`config.mk`:
```
export PLATFORM = ihp-sg13g2
export DESIGN_NAME = sram_to_sd_saver_flat
export DESIGN_NICKNAME = d
export VERILOG_FILES = /design/src/rtl/sram_to_sd_saver_if.sv /design/src/rtl/sram_to_sd_saver.sv /design/src/flat_wrapper.sv
export SDC_FILE = /design/constraint.sdc
export NUM_CORES = 1
export LEC_CHECK = 0
export ABC_CLOCK_PERIOD_IN_PS = 3030
export BUFFER_PORTS_ARGS = -buffer_cell sg13g2_buf_1
export CAP_MARGIN = 10
export CORE_ASPECT_RATIO = 0.75
export CORE_MARGIN = 24
export CORE_UTILIZATION = 55
export CTS_BUF_LIST = sg13g2_buf_4
export CTS_CLUSTER_DIAMETER = 100
export DETAILED_ROUTE_END_ITERATION = 8
export PLACE_DENSITY = 0.87
export REMOVE_ABC_BUFFERS = 1
export SLEW_MARGIN = 20
export SYNTH_ARGS = -nofsm -noshare
export SYNTH_HDL_FRONTEND = slang
export SYNTH_SLANG_ARGS = --single-unit
```
`constraint.sdc`:
```
create_clock -name clk -period 3.03 [get_ports clk]
set_input_delay 0.7575 -clock clk [delete_from_list [all_inputs] [get_ports clk]]
set_output_delay 0.7575 -clock clk [all_outputs]
set_load 0.05 [all_outputs]
```
`src/rtl/sram_to_sd_saver_if.sv`:
```
// SRAM read port plus the write side of the SD access engine.
// master = the saver, slave = the SRAM/SD engine side.
interface sram_to_sd_saver_if;
    logic [18:0] sram_addr;
    logic [7:0]  sram_data;
    logic        sd_initialized;
    logic        sd_busy;
    logic        sd_wr_start;
    logic [31:0] sd_sector_addr;
    logic        sd_data_req_n;
    logic [7:0]  sd_data_out;

    modport master (
        output sram_addr,
        input  sram_data,
        input  sd_initialized,
        input  sd_busy,
        output sd_wr_start,
        output sd_sector_addr,
        input  sd_data_req_n,
        output sd_data_out
    );

    modport slave (
        input  sram_addr,
        output sram_data,
        output sd_initialized,
        output sd_busy,
        input  sd_wr_start,
        input  sd_sector_addr,
        output sd_data_req_n,
        input  sd_data_out
    );
endinterface

```
`src/rtl/sram_to_sd_saver.sv`:
```
// sram_to_sd_saver: copies an image from SRAM back to an SD card slot,
// one 512-byte sector at a time. Counterpart of the ROM loader and uses the
// same slot addressing: sector = {zero pad, slot, sector index}.
// Optional feature macro: SAVER_CHECKSUM_EN (8-bit running sum of bytes sent).
module sram_to_sd_saver #(
    parameter int          SECTOR_BITS = 4,
    parameter int          SLOT_BITS   = 16,
    parameter logic [18:0] SRAM_BASE   = 19'h00000
) (
    input  logic                 clk,
    input  logic                 rst_n,
    input  logic                 doSaveRom,
    input  logic [SLOT_BITS-1:0] selectedSlot,
    output logic [SLOT_BITS-1:0] currentSlot,
    output logic                 saving,
    output logic                 save_done,
    output logic                 save_error,
    output logic [7:0]           checksum,
    sram_to_sd_saver_if.master   bus
);

    localparam int PAD_BITS = 32 - SLOT_BITS - SECTOR_BITS;
    // One past the last sector: reaching it means the image is complete.
    localparam logic [SECTOR_BITS:0] SEC_END = {1'b1, {SECTOR_BITS{1'b0}}};

    typedef enum logic [3:0] {
        S_IDLE,
        S_ARMED,
        S_CHECK,
        S_FETCH,
        S_START,
        S_WAIT_REQ,
        S_WAIT_REL,
        S_WAIT_IDLE,
        S_DONE,
        S_ERROR
    } state_t;

    state_t               state;
    logic                 fetch_ph;     // 0: drive address, 1: capture data
    logic [SECTOR_BITS:0] sector_idx;
    logic [9:0]           byte_idx;
    logic [9:0]           byte_nxt;
    logic [18:0]          fetch_addr;

    assign byte_nxt   = byte_idx + 10'd1;
    assign fetch_addr = SRAM_BASE + 19'({sector_idx, byte_idx[8:0]});

    assign bus.sd_sector_addr = {{PAD_BITS{1'b0}}, currentSlot, sector_idx[SECTOR_BITS-1:0]};

    // Save sequencer: arming on doSaveRom, SRAM prefetch, per-byte handshake
    // with the SD engine, and per-sector wait for the engine to go idle.
    always_ff @(posedge clk or negedge rst_n) begin
        if (!rst_n) begin
            state           <= S_IDLE;
            fetch_ph        <= 1'b0;
            sector_idx      <= '0;
            byte_idx        <= '0;
            currentSlot     <= '0;
            saving          <= 1'b0;
            save_done       <= 1'b0;
            save_error      <= 1'b0;
            bus.sd_wr_start <= 1'b0;
            bus.sd_data_out <= 8'hFF;
            bus.sram_addr   <= SRAM_BASE;
        end else begin
            save_done       <= 1'b0;
            bus.sd_wr_start <= 1'b0;
            case (state)
                S_IDLE: begin
                    if (doSaveRom)
                        state <= S_ARMED;
                end
                S_ARMED: begin
                    // Start on the falling edge of the request.
                    if (!doSaveRom) begin
                        currentSlot <= selectedSlot;
                        save_error  <= 1'b0;
                        saving      <= 1'b1;
                        sector_idx  <= '0;
                        byte_idx    <= '0;
                        state       <= S_CHECK;
                    end
                end
                S_CHECK: begin
                    if (!bus.sd_initialized) begin
                        save_error <= 1'b1;
                        saving     <= 1'b0;
                        state      <= S_ERROR;
                    end else if (!bus.sd_busy) begin
                        fetch_ph <= 1'b0;
                        state    <= S_FETCH;
                    end
                end
                S_FETCH: begin
                    // Prefetch so sd_data_out is stable before req_n falls.
                    if (!fetch_ph) begin
                        bus.sram_addr <= fetch_addr;
                        fetch_ph      <= 1'b1;
                    end else begin
                        bus.sd_data_out <= bus.sram_data;
                        fetch_ph        <= 1'b0;
                        state           <= (byte_idx == 10'd0) ? S_START : S_WAIT_REQ;
                    end
                end
                S_START: begin
                    if (sector_idx == SEC_END) begin
                        save_done <= 1'b1;
                        saving    <= 1'b0;
                        state     <= S_DONE;
                    end else if (!bus.sd_busy) begin
                        bus.sd_wr_start <= 1'b1;
                        state           <= S_WAIT_REQ;
                    end
                end
                S_WAIT_REQ: begin
                    if (!bus.sd_data_req_n) begin
                        state <= S_WAIT_REL;
                    end else if (!bus.sd_initialized) begin
                        save_error <= 1'b1;
                        saving     <= 1'b0;
                        state      <= S_ERROR;
                    end
                end
                S_WAIT_REL: begin
                    // A whole low period of req_n is one byte.
                    if (bus.sd_data_req_n) begin
                        if (byte_nxt == 10'd512) begin
                            byte_idx   <= '0;
                            sector_idx <= sector_idx + 1'b1;
                            state      <= S_WAIT_IDLE;
                        end else begin
                            byte_idx <= byte_nxt;
                            state    <= S_FETCH;
                        end
                    end
                end
                S_WAIT_IDLE: begin
                    // Let the engine finish CRC and card busy for the sector.
                    if (!bus.sd_busy) begin
                        fetch_ph <= 1'b0;
                        state    <= S_FETCH;
                    end else if (!bus.sd_initialized) begin
                        save_error <= 1'b1;
                        saving     <= 1'b0;
                        state      <= S_ERROR;
                    end
                end
                S_DONE:  state <= S_IDLE;
                S_ERROR: state <= S_IDLE;
                default: state <= S_IDLE;
            endcase
        end
    end

`ifdef SAVER_CHECKSUM_EN
    logic       start_evt;
    logic       byte_evt;
    logic [7:0] csum;

    assign start_evt = (state == S_ARMED) && !doSaveRom;
    assign byte_evt  = (state == S_WAIT_REL) && bus.sd_data_req_n;

    // Running wrap-around sum of bytes the engine has consumed.
    always_ff @(posedge clk or negedge rst_n) begin
        if (!rst_n)
            csum <= 8'h00;
        else if (start_evt)
            csum <= 8'h00;
        else if (byte_evt)
            csum <= csum + bus.sd_data_out;
    end

    assign checksum = csum;
`else
    assign checksum = 8'h00;
`endif

endmodule

```
`src/flat_wrapper.sv`:
```
// flat-port wrapper written by rule: the top's interface ports become plain ports
module sram_to_sd_saver_flat 
#(
    parameter int          SECTOR_BITS = 4,
    parameter int          SLOT_BITS   = 16,
    parameter logic [18:0] SRAM_BASE   = 19'h00000
)
  (clk, rst_n, doSaveRom, selectedSlot, currentSlot, saving, save_done, save_error, checksum, bus_sram_addr, bus_sram_data, bus_sd_initialized, bus_sd_busy, bus_sd_wr_start, bus_sd_sector_addr, bus_sd_data_req_n, bus_sd_data_out);
  sram_to_sd_saver_if bus_i ();
  input  logic clk;
  input  logic rst_n;
  input  logic doSaveRom;
  input  logic [SLOT_BITS-1:0] selectedSlot;
  output logic [SLOT_BITS-1:0] currentSlot;
  output logic saving;
  output logic save_done;
  output logic save_error;
  output logic [7:0] checksum;
  output wire logic [$bits(bus_i.sram_addr)-1:0] bus_sram_addr;
  input wire logic [$bits(bus_i.sram_data)-1:0] bus_sram_data;
  input wire logic [$bits(bus_i.sd_initialized)-1:0] bus_sd_initialized;
  input wire logic [$bits(bus_i.sd_busy)-1:0] bus_sd_busy;
  output wire logic [$bits(bus_i.sd_wr_start)-1:0] bus_sd_wr_start;
  output wire logic [$bits(bus_i.sd_sector_addr)-1:0] bus_sd_sector_addr;
  input wire logic [$bits(bus_i.sd_data_req_n)-1:0] bus_sd_data_req_n;
  output wire logic [$bits(bus_i.sd_data_out)-1:0] bus_sd_data_out;
  assign bus_sram_addr = bus_i.sram_addr;
  assign bus_i.sram_data = bus_sram_data;
  assign bus_i.sd_initialized = bus_sd_initialized;
  assign bus_i.sd_busy = bus_sd_busy;
  assign bus_sd_wr_start = bus_i.sd_wr_start;
  assign bus_sd_sector_addr = bus_i.sd_sector_addr;
  assign bus_i.sd_data_req_n = bus_sd_data_req_n;
  assign bus_sd_data_out = bus_i.sd_data_out;
  sram_to_sd_saver #(.SECTOR_BITS(SECTOR_BITS), .SLOT_BITS(SLOT_BITS), .SRAM_BASE(SRAM_BASE)) u_core (.clk(clk), .rst_n(rst_n), .doSaveRom(doSaveRom), .selectedSlot(selectedSlot), .currentSlot(currentSlot), .saving(saving), .save_done(save_done), .save_error(save_error), .checksum(checksum), .bus(bus_i));
endmodule
```
* Word-level counts from Yosys, hierarchy flattened
Index checks and enable logic that the tools add are counted.
Word-level totals: flip-flop bits (word level) 62, bits of input ports 30, output and inout port bits 87
Cells by class: $add $sub $neg 2, equal/unequal tests 20, multiplexer cells 42, bitwise gates (word level) 2, reduce and logical (&&, ||, !) cells 15
Operator list (count):
- two-way mux 4 bit | 11
- one-hot mux 4 bit (8 select lines) | 1
- two-way mux 10 bit | 3
- one-hot mux 10 bit (2 select lines) | 1
- two-way mux 1 bit | 18
- equality test 4 x 3 -> 1 bit, second input constant | 4
- two-way mux 5 bit | 3
- inequality test 2 bit, second input constant | 6
- adder 10 x 1 -> 10 bit, second input constant | 1
- equality test 10 bit, second input constant | 1
- zero test 10 bit | 1
- one-hot mux 5 bit (2 select lines) | 1
- equality test 4 x 2 -> 1 bit, second input constant | 2
- AND reduction 2 bit | 4
- AND reduction 4 bit | 2
- inequality test 2 x 1 -> 1 bit, second input constant | 3
- AND reduction 6 bit | 1
- adder 5 x 1 -> 5 bit, second input constant | 1
- equality test 5 bit, second input constant | 1
- one-hot mux 1 bit (5 select lines) | 1
- AND reduction 5 bit | 1
- nonzero test 5 bit | 1
- equality test 4 x 1 -> 1 bit, second input constant | 1
- zero test 4 bit | 1
- other kinds (10) | 11

* Longest topological paths before layout
Gate-level depths: netlist of run 1.
depth after elaboration 5, gate-level depth with buffers 7

* Worst setup path after synthesis of run 1
Ideal clock, no wire load.
path type input -> register, start input port bus_sd_data_req_n, end register u_core.sector_idx[1], arrival time 1.407 ns, data required time 2.913 ns, path slack 1.506 ns, stages 6, buffers on the path 1, path through and2_1 > a22oi_1 > buf_2 > nor3_2 > or2_2 > a21o_1
Between the ends: cells in the longest elaborated chain, start to end 2
Ends and longest elaborated chain:
- start, declared | RTL line flat_wrapper.sv:25 | input wire logic [$bits(bus_i.sd_data_req_n)-1:0] bus_sd_data_req_n;
- inequality test 2 bit (no source line)
- AND reduction 4 bit (no source line)
- end signal, assigned | RTL line sram_to_sd_saver.sv:130 | sector_idx <= sector_idx + 1'b1;
- end, declared | RTL line sram_to_sd_saver.sv:41 | logic [SECTOR_BITS:0] sector_idx;
No other way between the ends. A chain may end at the register's enable or synchronous reset.

* Worst setup path in the final report of run 1
start input port doSaveRom, end register u_core.sector_idx[2]
Between the ends: cells in the longest elaborated chain, start to end 2
Ends and longest elaborated chain:
- start, declared | RTL line flat_wrapper.sv:12 | input logic doSaveRom;
- inequality test 2 bit (no source line)
- AND reduction 4 bit (no source line)
No other way between the ends.

==> metrics.md, run 1 <==
| Metric | Value |
|---|---|
| Crit path kind | `in -> reg` |
| Clk Latency, worst-skew pair | `270 ps` |
| Ys Warns | `1` |
| Reg2reg start | `u_core.state[2]` |
| Fin Setup TNS | `0 ps` |
| Placer congestion estimate | `0.559` |
| Root buffer cell | `buf_4` |
| Post-Syn Area per Cell | `~17 µm²` |
| Routed len/inst | `approximately 27 µm` |
| Failing checks | `fanout limit` |
| Final WL | `approximately 12 mm` |
| Post-Syn Area | `5770 µm²` |
| Ys flop type | `dfrbpq_1` |
| Die Y | `roughly 140 µm` |
| Hold_sp | `u_core.bus.sd_data_out[6]` |
| Non-filler cells in the finished layout | `434` |
| Crit end category | `flop` |
| Number of buffers created by CTS | `17` |
| CTS sink cnt | `62` |
| Final setup violation count | `0` |
| Slowest cell on the critical path | `nor4_1` |
| H-tree depth | `4` |
| CP required | `3190 ps` |
| Number of port buffers | `91` |
| Count leader, synth | `dfrbpq_1` |
| CP Launch Type | `input port` |
| Layout area overhead | `13.4%` |
| ANT cells | `0` |
| Post-cts resize count | `0` |
| Num rows | `22` |
| Hold_ws | `around 280 ps` |
| Max-fanout violation count | `1` |
| Fin. Hold Viols | `0` |
| IO Pins | `117` |
| Pwr dens | `~500 nW/µm²` |
| Core Box Area | `between 9000 and 10000 µm²` |
| Initial DRC count | `219` |
| Drt pass-1 iters | `5` |
| Layout Nets | `464` |
| Cell accounting for the most synthesized area | `dfrbpq_1` |
| Vias in the first global route | `around 2600` |
| Post-synthesis register bit count | `62` |
| CTS tree | `done` |
| Synth top area cells | `dfrbpq_1 (53%), mux2_1 (10%), buf_1 (6.3%)` |
| Number of library cell types mapped by synthesis | `30` |
| Cells after Synth | `332` |
| Worst Path Max Fanout | `7` |
| Pins Over Slew Limit | `0` |
| Initial antenna violation count | `0` |
| Clock Tree Buf Depth | `2` |
| Largest net degree at the start of global routing | `17` |
| Global route overflow | `0` |
| Final routed DRC violation total | `0` |
| Total power | `around 3.3 mW` |
| R2R Setup Slk | `1420 ps` |
| Die area | `22700 µm²` |
| Crit path launch | `doSaveRom` |
| Fmax | `580 MHz` |
| CP max stage delay | `500 ps` |
| Cell Count Post-Placement | `415` |
| Worst vdd ir | `roughly 7.1 mV` |
| Commonest cells in the netlist | `dfrbpq_1 (62), buf_1 (50), mux2_1 (33), o21ai_1 (25), nand2_1 (21)` |
| Well Taps | `0` |
| Min Tclk post-route | `between 1500 and 2000 ps` |
| Final HPWL DP | `9.67 mm` |
| Worst path cell trace | `buf_1 -> nor4_1 -> buf_1 -> nand2b_1 -> o21ai_1 -> a21o_1` |
| Worst slew pin tran | `595 ps` |
| Initial Util | `between 50% and 60%` |
| Sequential share of the synthesized area | `52.6%` |
| Share of layout cells above drive strength 1 | `around 4.8%` |
| Die width | `166 µm` |
| Via-per-instance ratio | `5.70` |
| Leak | `around 240 nW` |
| Most frequent cell on the critical path | `buf_1` |
| Vias | `2475` |
| Share of the synthesized area in the top cell type | `52.6%` |
| First-pass GRT wire length | `17.9 mm` |
| Setup Skew | `between 5 and 6 ps` |
| Max-cap viol count | `0` |
| Antenna Nets Post-Route | `0` |
| Worst rel slew slack | `76.3%` |
| Hold Path Class | `reg -> reg` |
| CTS Hold Bufs | `0` |
| Post CTS Setup Buffer Count | `0` |
| Outcome | `finished with violations` |
| Crit path DAT | `1880 ps` |
| Period utilization | `56.9%` |
| RSZ-0062 raised after global routing | `false` |
| All-Layer GR Usage | `7.04%` |
| CTS clock-pin slew for the worst setup and hold paths | `around 40 ps` |
## worst max-delay path: cells and delay by family
kind | cells | cell delay, ps
AND/OR/NAND/NOR | 2 | 610
buffers and inverters | 2 | 340
AO/OA/AOI/OAI | 2 | 170
## flip-flops by register name (all words and copies together) (netlist names), 4 cells and up
| signal | flops |
|---|---|
| u_core.byte_idx | 10 |
| u_core.currentSlot | 16 |
| u_core.bus.sd_data_out | 8 |
| u_core.bus.sram_addr | 14 |
| u_core.state | 4 |
| u_core.sector_idx | 5 |
## report_power, final
group          internal, mW  switching, mW
Sequential             1.47          0.121
Combinational         0.392          0.950
Clock                 0.205          0.179
## area by class of cell
type                    count  area (µm²)
fillers                   472        3270
flip-flops and latches     62        3040
multi-input cells         192        2120
repair buffers            117         849
clock buffers              17         247
tie cells                  25         181
inverters                  19         103
clock inverters             2        10.9
## final timing paths
| check | to | cells past startpoint |
|---|---|---|
| setup reg to reg | u_core.sector_idx[2] | 8 |
| setup / recovery | u_core.sector_idx[2] | 6 |
| min in group asynchronous | u_core.fetch_ph | 1 |
| hold reg to reg | u_core.bus.sd_data_out[6] | 2 |
| max in group asynchronous | u_core.bus.sram_addr[5] | 4 |
| hold / removal | u_core.bus.sd_data_out[6] | 2 |
## metrics by stage
step	util (%)	setup WS (ps)	instance area, µm²
after floorplan	-	168	5440
after global placement	64.0	1050	6290
after detailed placement	64.0	966	6290
after CTS	66.7	1260	6550
after global routing	66.7	1230	6550
final	66.7	1310	6550
## layout by cell type, fill, tap and decap left out, drive strengths merged, types with 2 or more instances in the layout
cell    count
and2        6
nand4       4
o21ai      25
tielo      25
nor2       19
inv        21
a21o        7
a21oi       5
buf       134
a221oi      2
nand2b     12
dfrbpq     62
nand2      21
mux2       33
or2         4
a22oi       2
nand3      14
nor2b       8
nor4        9
nor3       10
xnor2       7
## logic make-up after synthesis
| family | share of synthesized area, % |
|---|---|
| flops | 52.6 |
| compound gates | 7.13 |
| mux | 10.4 |
| xor+xnor | 1.76 |
| simple gates | 17.4 |
| buf+inv | 10.6 |
| other cells | 0.126 |
## metal layers
metal   up-vias  track usage, %  wire [µm]
Metal1     1301               -          -
Metal2     1110            17.4       6200
Metal3       60            11.6       5370
Metal4        4               0        215
Metal5        -               0          7
No activity file was read; power rests on OpenSTA's default activity.
==> run 2, diff against run 1 <==
--- a/config.mk
+++ b/config.mk
@@ -5,16 +5,16 @@
 export SDC_FILE = /design/constraint.sdc
 export NUM_CORES = 1
 export LEC_CHECK = 0
-export ABC_CLOCK_PERIOD_IN_PS = 3030
+export ABC_CLOCK_PERIOD_IN_PS = 1800
 export BUFFER_PORTS_ARGS = -buffer_cell sg13g2_buf_1
 export CAP_MARGIN = 10
 export CORE_ASPECT_RATIO = 0.75
 export CORE_MARGIN = 24
-export CORE_UTILIZATION = 55
+export CORE_UTILIZATION = 53
 export CTS_BUF_LIST = sg13g2_buf_4
 export CTS_CLUSTER_DIAMETER = 100
 export DETAILED_ROUTE_END_ITERATION = 8
-export PLACE_DENSITY = 0.87
+export PLACE_DENSITY = 0.84
 export REMOVE_ABC_BUFFERS = 1
 export SLEW_MARGIN = 20
 export SYNTH_ARGS = -nofsm -noshare
==> constraint.sdc (replaced) <==
create_clock -name clk -period 1.8 [get_ports clk]
set_input_delay 0.45 -clock clk [delete_from_list [all_inputs] [get_ports clk]]
set_output_delay 0.45 -clock clk [all_outputs]
set_load 0.05 [all_outputs]
==> run 2 against run 1 <==
Against the previous run: the run still ends with fanout limit unresolved; power up 69%; final area up 0.86%; sequential share of layout area down 0.40 points; critical path depth is the same; sequential power increased by 69%; clock skew is essentially flat; global-route usage increased by 0.14 points; sequential cell count unchanged; register-to-register slack worse by 1100 ps; via count is 4.3% higher; largest cell class unchanged.
==> metrics.md, run 2 (synthesis gave the netlist of run 1 again) <==
| Metric | Value |
|---|---|
| Multi-input logic area | `2120 µm² (unchanged)` |
| ANT cells | `0 (unchanged)` |
| Failing checks | `fanout limit` |
| Layout Nets | `471 (+1.5%)` |
| Fin. Hold Viols | `0 (unchanged)` |
| Number of port buffers | `91 (unchanged)` |
| Place WS | `266 ps (-700 ps)` |
| Slowest cell on the critical path | `nor4_1` |
| Cell Count Post-Placement | `422 (+1.7%)` |
| Worst vdd ir | `12.7 mV (+79%)` |
| Biggest regs | `u_core.currentSlot (16), u_core.bus.sram_addr (14), u_core.byte_idx (10)` |
| Vias in the first global route | `2655 (+3.4%)` |
| Drt pass-1 iters | `4 (-1)` |
| Share of layout cells above drive strength 1 | `5.44% (+0.60 points)` |
| Crit end category | `flop` |
| Total power | `5.60 mW (+69%)` |
| Crit path DAT | `1640 ps (-240 ps)` |
| Initial Util | `55.1% (-3.7 points)` |
| Worst path cell trace | `buf_1 -> nor2b_1 -> a22oi_1 -> nor4_1 -> o21ai_1 -> o21ai_1` |
| Metal2 Wirelength | `6.13 mm (-1.1%)` |
| Core Box Area | `10500 µm² (+6.7%)` |
| Layout fillers | `527 (+12%)` |
| IO Pins | `117 (unchanged)` |
| Well Taps | `0 (unchanged)` |
| Antenna Nets Post-Route | `0 (unchanged)` |
| Routed len/inst | `27.7 µm (+1.9%)` |
| Num rows | `23 (+4.5%)` |
| First-pass GRT wire length | `18.7 mm (+4.3%)` |
| Metal4 WL | `538 µm (+150%)` |
| CP required | `1950 ps (-1240 ps)` |
| Die width | `169 µm (+1.3%)` |
| Placer congestion estimate | `0.563 (+0.61%)` |
| Vias | `2581 (+4.3%)` |
| RSZ-0062 raised after global routing | `false` |
| CTS tree | `done` |
| Max FFs per register | `16 (unchanged)` |
| Max-fanout violation count | `1 (unchanged)` |
| Largest Register | `u_core.currentSlot` |
| Pins Over Slew Limit | `0 (unchanged)` |
| Min Tclk post-route | `1490 ps` |
| Pwr dens | `848 nW/µm² (+67%)` |
| Clk Latency, worst-skew pair | `280 ps (about the same)` |
| CP max stage delay | `330 ps (-170 ps)` |
| Worst slew pin tran | `332 ps (-263 ps)` |
| Largest net degree at the start of global routing | `17 (unchanged)` |
| Post-cts resize count | `0 (unchanged)` |
| Final WL | `12.2 mm (+3.5%)` |
| Setup Skew | `5.00 ps (-0.295 ps)` |
| Number of buffers created by CTS | `17 (unchanged)` |
| Non-filler cells in the finished layout | `441 (+1.6%)` |
| Leak | `275 nW (+14%)` |
| All-Layer GR Usage | `7.18% (+0.14 points)` |
| Fmax | `about 670 MHz` |
| Post CTS Setup Buffer Count | `0 (unchanged)` |
| Worst Path Max Fanout | `7 (unchanged)` |
| Fin Setup TNS | `0 ps (unchanged)` |
| Global route overflow | `0 (unchanged)` |
| Final HPWL DP | `10.0 mm (+3.6%)` |
| Root buffer cell | `buf_4` |
| Crit path kind | `reg -> reg` |
| Final setup violation count | `0 (unchanged)` |
| Final routed DRC violation total | `0 (unchanged)` |
| Clock Tree Buf Depth | `2 (unchanged)` |
| H-tree depth | `4 (unchanged)` |
| Hold_ws | `286 ps (+0.906 ps)` |
| CTS sink cnt | `62 (unchanged)` |
| Commonest non-fill, non-tap cells in the layout | `buf_1 (121), dfrbpq_1 (62), mux2_1 (33), o21ai_1 (25), tielo (25)` |
| Worst rel slew slack | `86.8% (+10 points)` |
| Most common cell after layout, fill and taps aside | `buf_1` |
| Initial DRC count | `174 (-21%)` |
| Layout area overhead | `14.4%` |
| Outcome | `finished with violations` |
| Max-cap viol count | `0 (unchanged)` |
| Die Y | `138 µm (+1.2%)` |
| Period utilization | `83.0%` |
| CP Launch Type | `flop` |
| FF+latch area | `3040 µm² (unchanged)` |
| WL Metal3 | `5.54 mm (+3.2%)` |
| CTS Hold Bufs | `0 (unchanged)` |
| CTS clock-pin slew for the worst setup and hold paths | `40 ps (about the same)` |
| Hold Path Class | `reg -> reg` |
| Via-per-instance ratio | `5.85 (+2.6%)` |
| Initial antenna violation count | `0 (unchanged)` |
| Final worst slack | `306 ps (-1000 ps)` |
| Most frequent cell on the critical path | `o21ai_1` |
| Die area | `23300 µm² (+2.6%)` |
[run 2: changes by cell type in the layout (fill, tap and decap cells not counted), sizes merged]
| cell | before | now |
|---|---|---|
| buf | 134 | 141 |
[run 2: layout make-up]
| type | instances | area share, % |
|---|---|---|
| clock inverter | 2 | 0.165 |
| clock buffer | 17 | 3.74 |
| timing repair buffer | 124 | 13.7 |
| sequential | 62 | 46.0 |
| inverter | 19 | 1.57 |
| multi-input combinational | 192 | 32.1 |
| tie | 25 | 2.75 |
[run 2: where the power goes]
part	internal [mW]	switching, mW
sequential	2.47	0.210
clock	0.345	0.304
combinational	0.670	1.60
total	3.49	2.11
[run 2: critical path, delay by kind of cell, from the launching register on]
kind / cells / cell delay (ps)
AOI/OAI and AO/OA: 3 / 470
buffers and inverters: 1 / 150
DFF: 1 / 230
and+or+nand+nor: 2 / 520
[run 2: final timing paths]
| check | startpoint | endpoint | slack, ps | cells past startpoint |
|---|---|---|---|---|
| min in group asynchronous | rst_n | u_core.currentSlot[6] | 430 | 1 |
| max in group asynchronous | rst_n | u_core.sector_idx[3] | 910 | 3 |
| worst min register to register | u_core.bus.sd_data_out[2] | u_core.bus.sd_data_out[2] | 290 | 2 |
| worst max register to register | u_core.state[0] | u_core.sector_idx[4] | 310 | 6 |
| worst min-delay path | u_core.bus.sd_data_out[2] | u_core.bus.sd_data_out[2] | 290 | 2 |
| worst max-delay path | u_core.state[0] | u_core.sector_idx[4] | 310 | 6 |
[run 2: stage by stage]
| step | cell area (µm²) | utilization [%] |
|---|---|---|
| floorplan | 5440 | - |
| global placement | 6340 | 60.6 |
| detailed placement | 6340 | 60.6 |
| CTS | 6600 | 63.0 |
| global route | 6600 | 63.0 |
| finish | 6600 | 63.0 |
[run 2: routing by layer]
metal	share of wire, %	vias to the layer above	GRT usage (%)
Metal5	0	-	0
Metal4	4.4	0	0.172
Metal3	45	101	11.5
Metal2	50	1160	17.8
Metal1	-	1320	-
==> run 3, diff against run 2 <==
--- a/config.mk
+++ b/config.mk
@@ -5,7 +5,7 @@
 export SDC_FILE = /design/constraint.sdc
 export NUM_CORES = 1
 export LEC_CHECK = 0
-export ABC_CLOCK_PERIOD_IN_PS = 1800
+export ABC_CLOCK_PERIOD_IN_PS = 1500
 export BUFFER_PORTS_ARGS = -buffer_cell sg13g2_buf_1
 export CAP_MARGIN = 10
 export CORE_ASPECT_RATIO = 0.75
==> constraint.sdc (replaced) <==
create_clock -name clk -period 1.5 [get_ports clk]
set_input_delay 0.375 -clock clk [delete_from_list [all_inputs] [get_ports clk]]
set_output_delay 0.375 -clock clk [all_outputs]
set_load 0.05 [all_outputs]
==> run 3 against run 2 <==
Against the previous run: the run still ends with fanout limit unresolved; clock-buffer cell count is the same; clock power rose by 21%; wire length decreased by 0.53%; register-to-register slack lost 180 ps; global-route usage fell by 0.055 points; worst setup slack lost 180 ps; sequential power increased by 19%; critical path depth rose by 1; critical path type unchanged; worst hold slack worse by 46 ps; sequential share of layout area fell by 0.38 points.
==> metrics.md, run 3 (synthesis gave the netlist of run 1 again) <==
| Metric | Value |
|---|---|
| Outcome | `finished with violations` |
| Failing checks | `fanout limit` |
| H-tree depth | `4 (unchanged)` |
| IO Pins | `117 (unchanged)` |
| Final routed DRC violation total | `0 (unchanged)` |
| Reg2reg start | `u_core.state[0]` |
| Crit path kind | `reg -> reg` |
| Core Box Area | `10500 µm² (unchanged)` |
| R2R Setup Slk | `120 ps (-180 ps)` |
| Biggest regs | `u_core.currentSlot (16), u_core.bus.sram_addr (14), u_core.byte_idx (10)` |
| Most common cell after layout, fill and taps aside | `buf_1` |
| RSZ-0062 raised after global routing | `false` |
| First-pass GRT wire length | `18.7 mm (unchanged)` |
| Routed len/inst | `27.1 µm (-2.1%)` |
| Pwr dens | `1010 nW/µm² (+20%)` |
| Switching Share | `37.8% (+0.066 points)` |
| CP required | `1660 ps (-290 ps)` |
| Min Tclk post-route | `1380 ps (-118 ps)` |
| Placer congestion estimate | `0.561 (-0.20%)` |
| Most frequent cell on the critical path | `buf_1` |
| Commonest non-fill, non-tap cells in the layout | `buf_1 (126), dfrbpq_1 (62), mux2_1 (33), o21ai_1 (25), tielo (25)` |
| Worst vdd ir | `13.4 mV (+5.7%)` |
| Leak | `270 nW (-1.5%)` |
| Placed inst area | `6400 µm² (+0.83%)` |
| Layout fillers | `536 (+1.7%)` |
| Crit end category | `flop` |
| Die width | `169 µm (unchanged)` |
| Final WL | `12.1 mm (-0.53%)` |
| Fin Setup TNS | `0 ps (unchanged)` |
| ANT cells | `0 (unchanged)` |
| Worst slew pin tran | `317 ps (-15.0 ps)` |
| CP Launch Type | `flop` |
| Global route overflow | `0 (unchanged)` |
| Largest Register | `u_core.currentSlot` |
| Period utilization | `91.7% (+8.7 points)` |
| Share of layout cells above drive strength 1 | `5.80% (+0.36 points)` |
| Initial antenna violation count | `0 (unchanged)` |
| Initial Util | `55.1% (unchanged)` |
| CTS tree | `done` |
| Post-layout instance area | `6660 µm² (+0.82%)` |
| Root buffer cell | `buf_4` |
| Max-cap viol count | `0 (unchanged)` |
| Non-filler cells in the finished layout | `448 (+1.6%)` |
| Layout area overhead | `15.3%` |
| WL Metal3 | `5.50 mm (-0.74%)` |
| Pins Over Slew Limit | `0 (unchanged)` |
| Layout Nets | `478 (+1.5%)` |
| Max-fanout violation count | `1 (unchanged)` |
| Num rows | `23 (unchanged)` |
| Reg2Reg Capture Point | `u_core.byte_idx[3]` |
| Die area | `23300 µm² (unchanged)` |
| Vias | `2544 (-1.4%)` |
| Slowest cell on the critical path | `dfrbpq_1` |
| Psw | `2.55 mW (+21%)` |
| Final setup violation count | `0 (unchanged)` |
| Hold_sp | `bus_sram_data[3]` |
| Register share of total power | `47.3% (-0.6 points)` |
| Antenna Nets Post-Route | `0 (unchanged)` |
| Metal4 WL | `275 µm (-49%)` |
| Hold Path Class | `in -> reg` |
| Crit path DAT | `1530 ps (-110 ps)` |
| Vias in the first global route | `2688 (+1.2%)` |
| Number of buffers created by CTS | `17 (unchanged)` |
| Cells on Worst Hold Path | `2 (unchanged)` |
| Well Taps | `0 (unchanged)` |
| P_int | `4.20 mW (+20%)` |
| Largest net degree at the start of global routing | `17 (unchanged)` |
| Worst Path Max Fanout | `8 (+1)` |
| Gate power share | `41.0% (+0.5 points)` |
| Final HPWL DP | `10.1 mm (+0.98%)` |
| Worst rel slew slack | `87.4% (+0.60 points)` |
| Fmax | `727 MHz (+8.6%)` |
| Initial DRC count | `174 (unchanged)` |
| Max FFs per register | `16 (unchanged)` |
| Cell Count Post-Placement | `429 (+1.7%)` |
| Worst Reg-to-Reg Cells | `7 (+1)` |
| Max layer used | `Metal4` |
| All-Layer GR Usage | `7.13% (-0.055 points)` |
| Clock power share | `11.6% (about the same)` |
| CTS clock-pin slew for the worst setup and hold paths | `40 ps (about the same)` |
| Clk Latency, worst-skew pair | `270 ps (about the same)` |
| CTS sink cnt | `62 (unchanged)` |
| Number of port buffers | `91 (unchanged)` |
| Worst path cell trace | `buf_1 -> nor2b_1 -> a22oi_1 -> buf_1 -> nor4_1 -> xnor2_1 -> nor2_1` |
| CP max stage delay | `230 ps (-100 ps)` |
| Setup Skew | `4.66 ps (-0.340 ps)` |
| Die Y | `138 µm (unchanged)` |
| Drt pass-1 iters | `5 (+1)` |
| Final Util | `63.6% (+0.52 points)` |
| Fin. Hold Viols | `0 (unchanged)` |
| Via-per-instance ratio | `5.68 (-3.0%)` |
| Metal2 Wirelength | `6.37 mm (+3.9%)` |
| Hold_ws | `240 ps (-46.1 ps)` |
| Clock Tree Buf Depth | `2 (unchanged)` |
| WHS Endpoint | `u_core.bus.sd_data_out[3]` |
-- run 3: what timing repair did --
action,in CTS,in global routing
setup buffers,0,0
gates resized for setup,0,1
endpoints found under the hold margin,0,0
endpoints found under the setup margin,0,3
hold buffers,0,0
-- run 3: worst max-delay path by stage --
stage | start | to | slack, ps | cells past startpoint
after floorplan | u_core.state[0] | u_core.sector_idx[1] | -1040 | 4
after global placement | bus_sd_data_req_n | u_core.byte_idx[8] | 190 | 7
after detailed placement | bus_sd_data_req_n | u_core.byte_idx[3] | 120 | 7
after CTS | u_core.state[1] | u_core.bus.sram_addr[13] | 120 | 5
after global routing | u_core.state[0] | u_core.byte_idx[3] | 3 | 7
final | u_core.state[0] | u_core.byte_idx[3] | 120 | 7
-- run 3: final cells by class --
type / count / area (µm²) / share of cell area [%]
clock inverter: 2 / 10.9 / 0.164
multi-input combinational: 192 / 2120 / 31.8
tie: 25 / 181 / 2.73
timing repair buffer: 131 / 960 / 14.4
sequential: 62 / 3040 / 45.6
clock buffer: 17 / 247 / 3.71
inverter: 19 / 103 / 1.55
-- run 3: critical path: cells and delay by family, from the launching register on --
| kind | cells | cell delay [ps] |
|---|---|---|
| AOI/OAI and AO/OA | 1 | 180 |
| and+or+nand+nor | 3 | 410 |
| xor gates and xnor gates | 1 | 130 |
| DFF | 1 | 230 |
| buffers and inverters | 2 | 300 |
-- run 3: through the flow --
| step | worst slack, ps | total power [mW] |
|---|---|---|
| 2_1_floorplan | -1040 | 5.26 |
| 3_3_place_gp | 188 | 5.93 |
| 3_5_place_dp | 124 | 6.00 |
| 4_1_cts | 124 | 6.79 |
| 5_1_grt | 2.71 | 7.08 |
| 6_report | 124 | 6.75 |
-- run 3: layer usage --
layer	up-vias	global-route usage, %
Metal1	1333	-
Metal2	1152	17.6
Metal3	59	11.5
Metal4	0	0
Metal5	-	0
-- run 3: power groups by stage --
stage	Clock (mW)	Sequential, mW	Combinational [mW]
global placement	0	3.20	2.73
floorplan	0	4.14	1.12
detailed placement	0	3.22	2.78
CTS	0.797	3.20	2.79
global route	0.867	3.26	2.96
finish	0.785	3.20	2.77
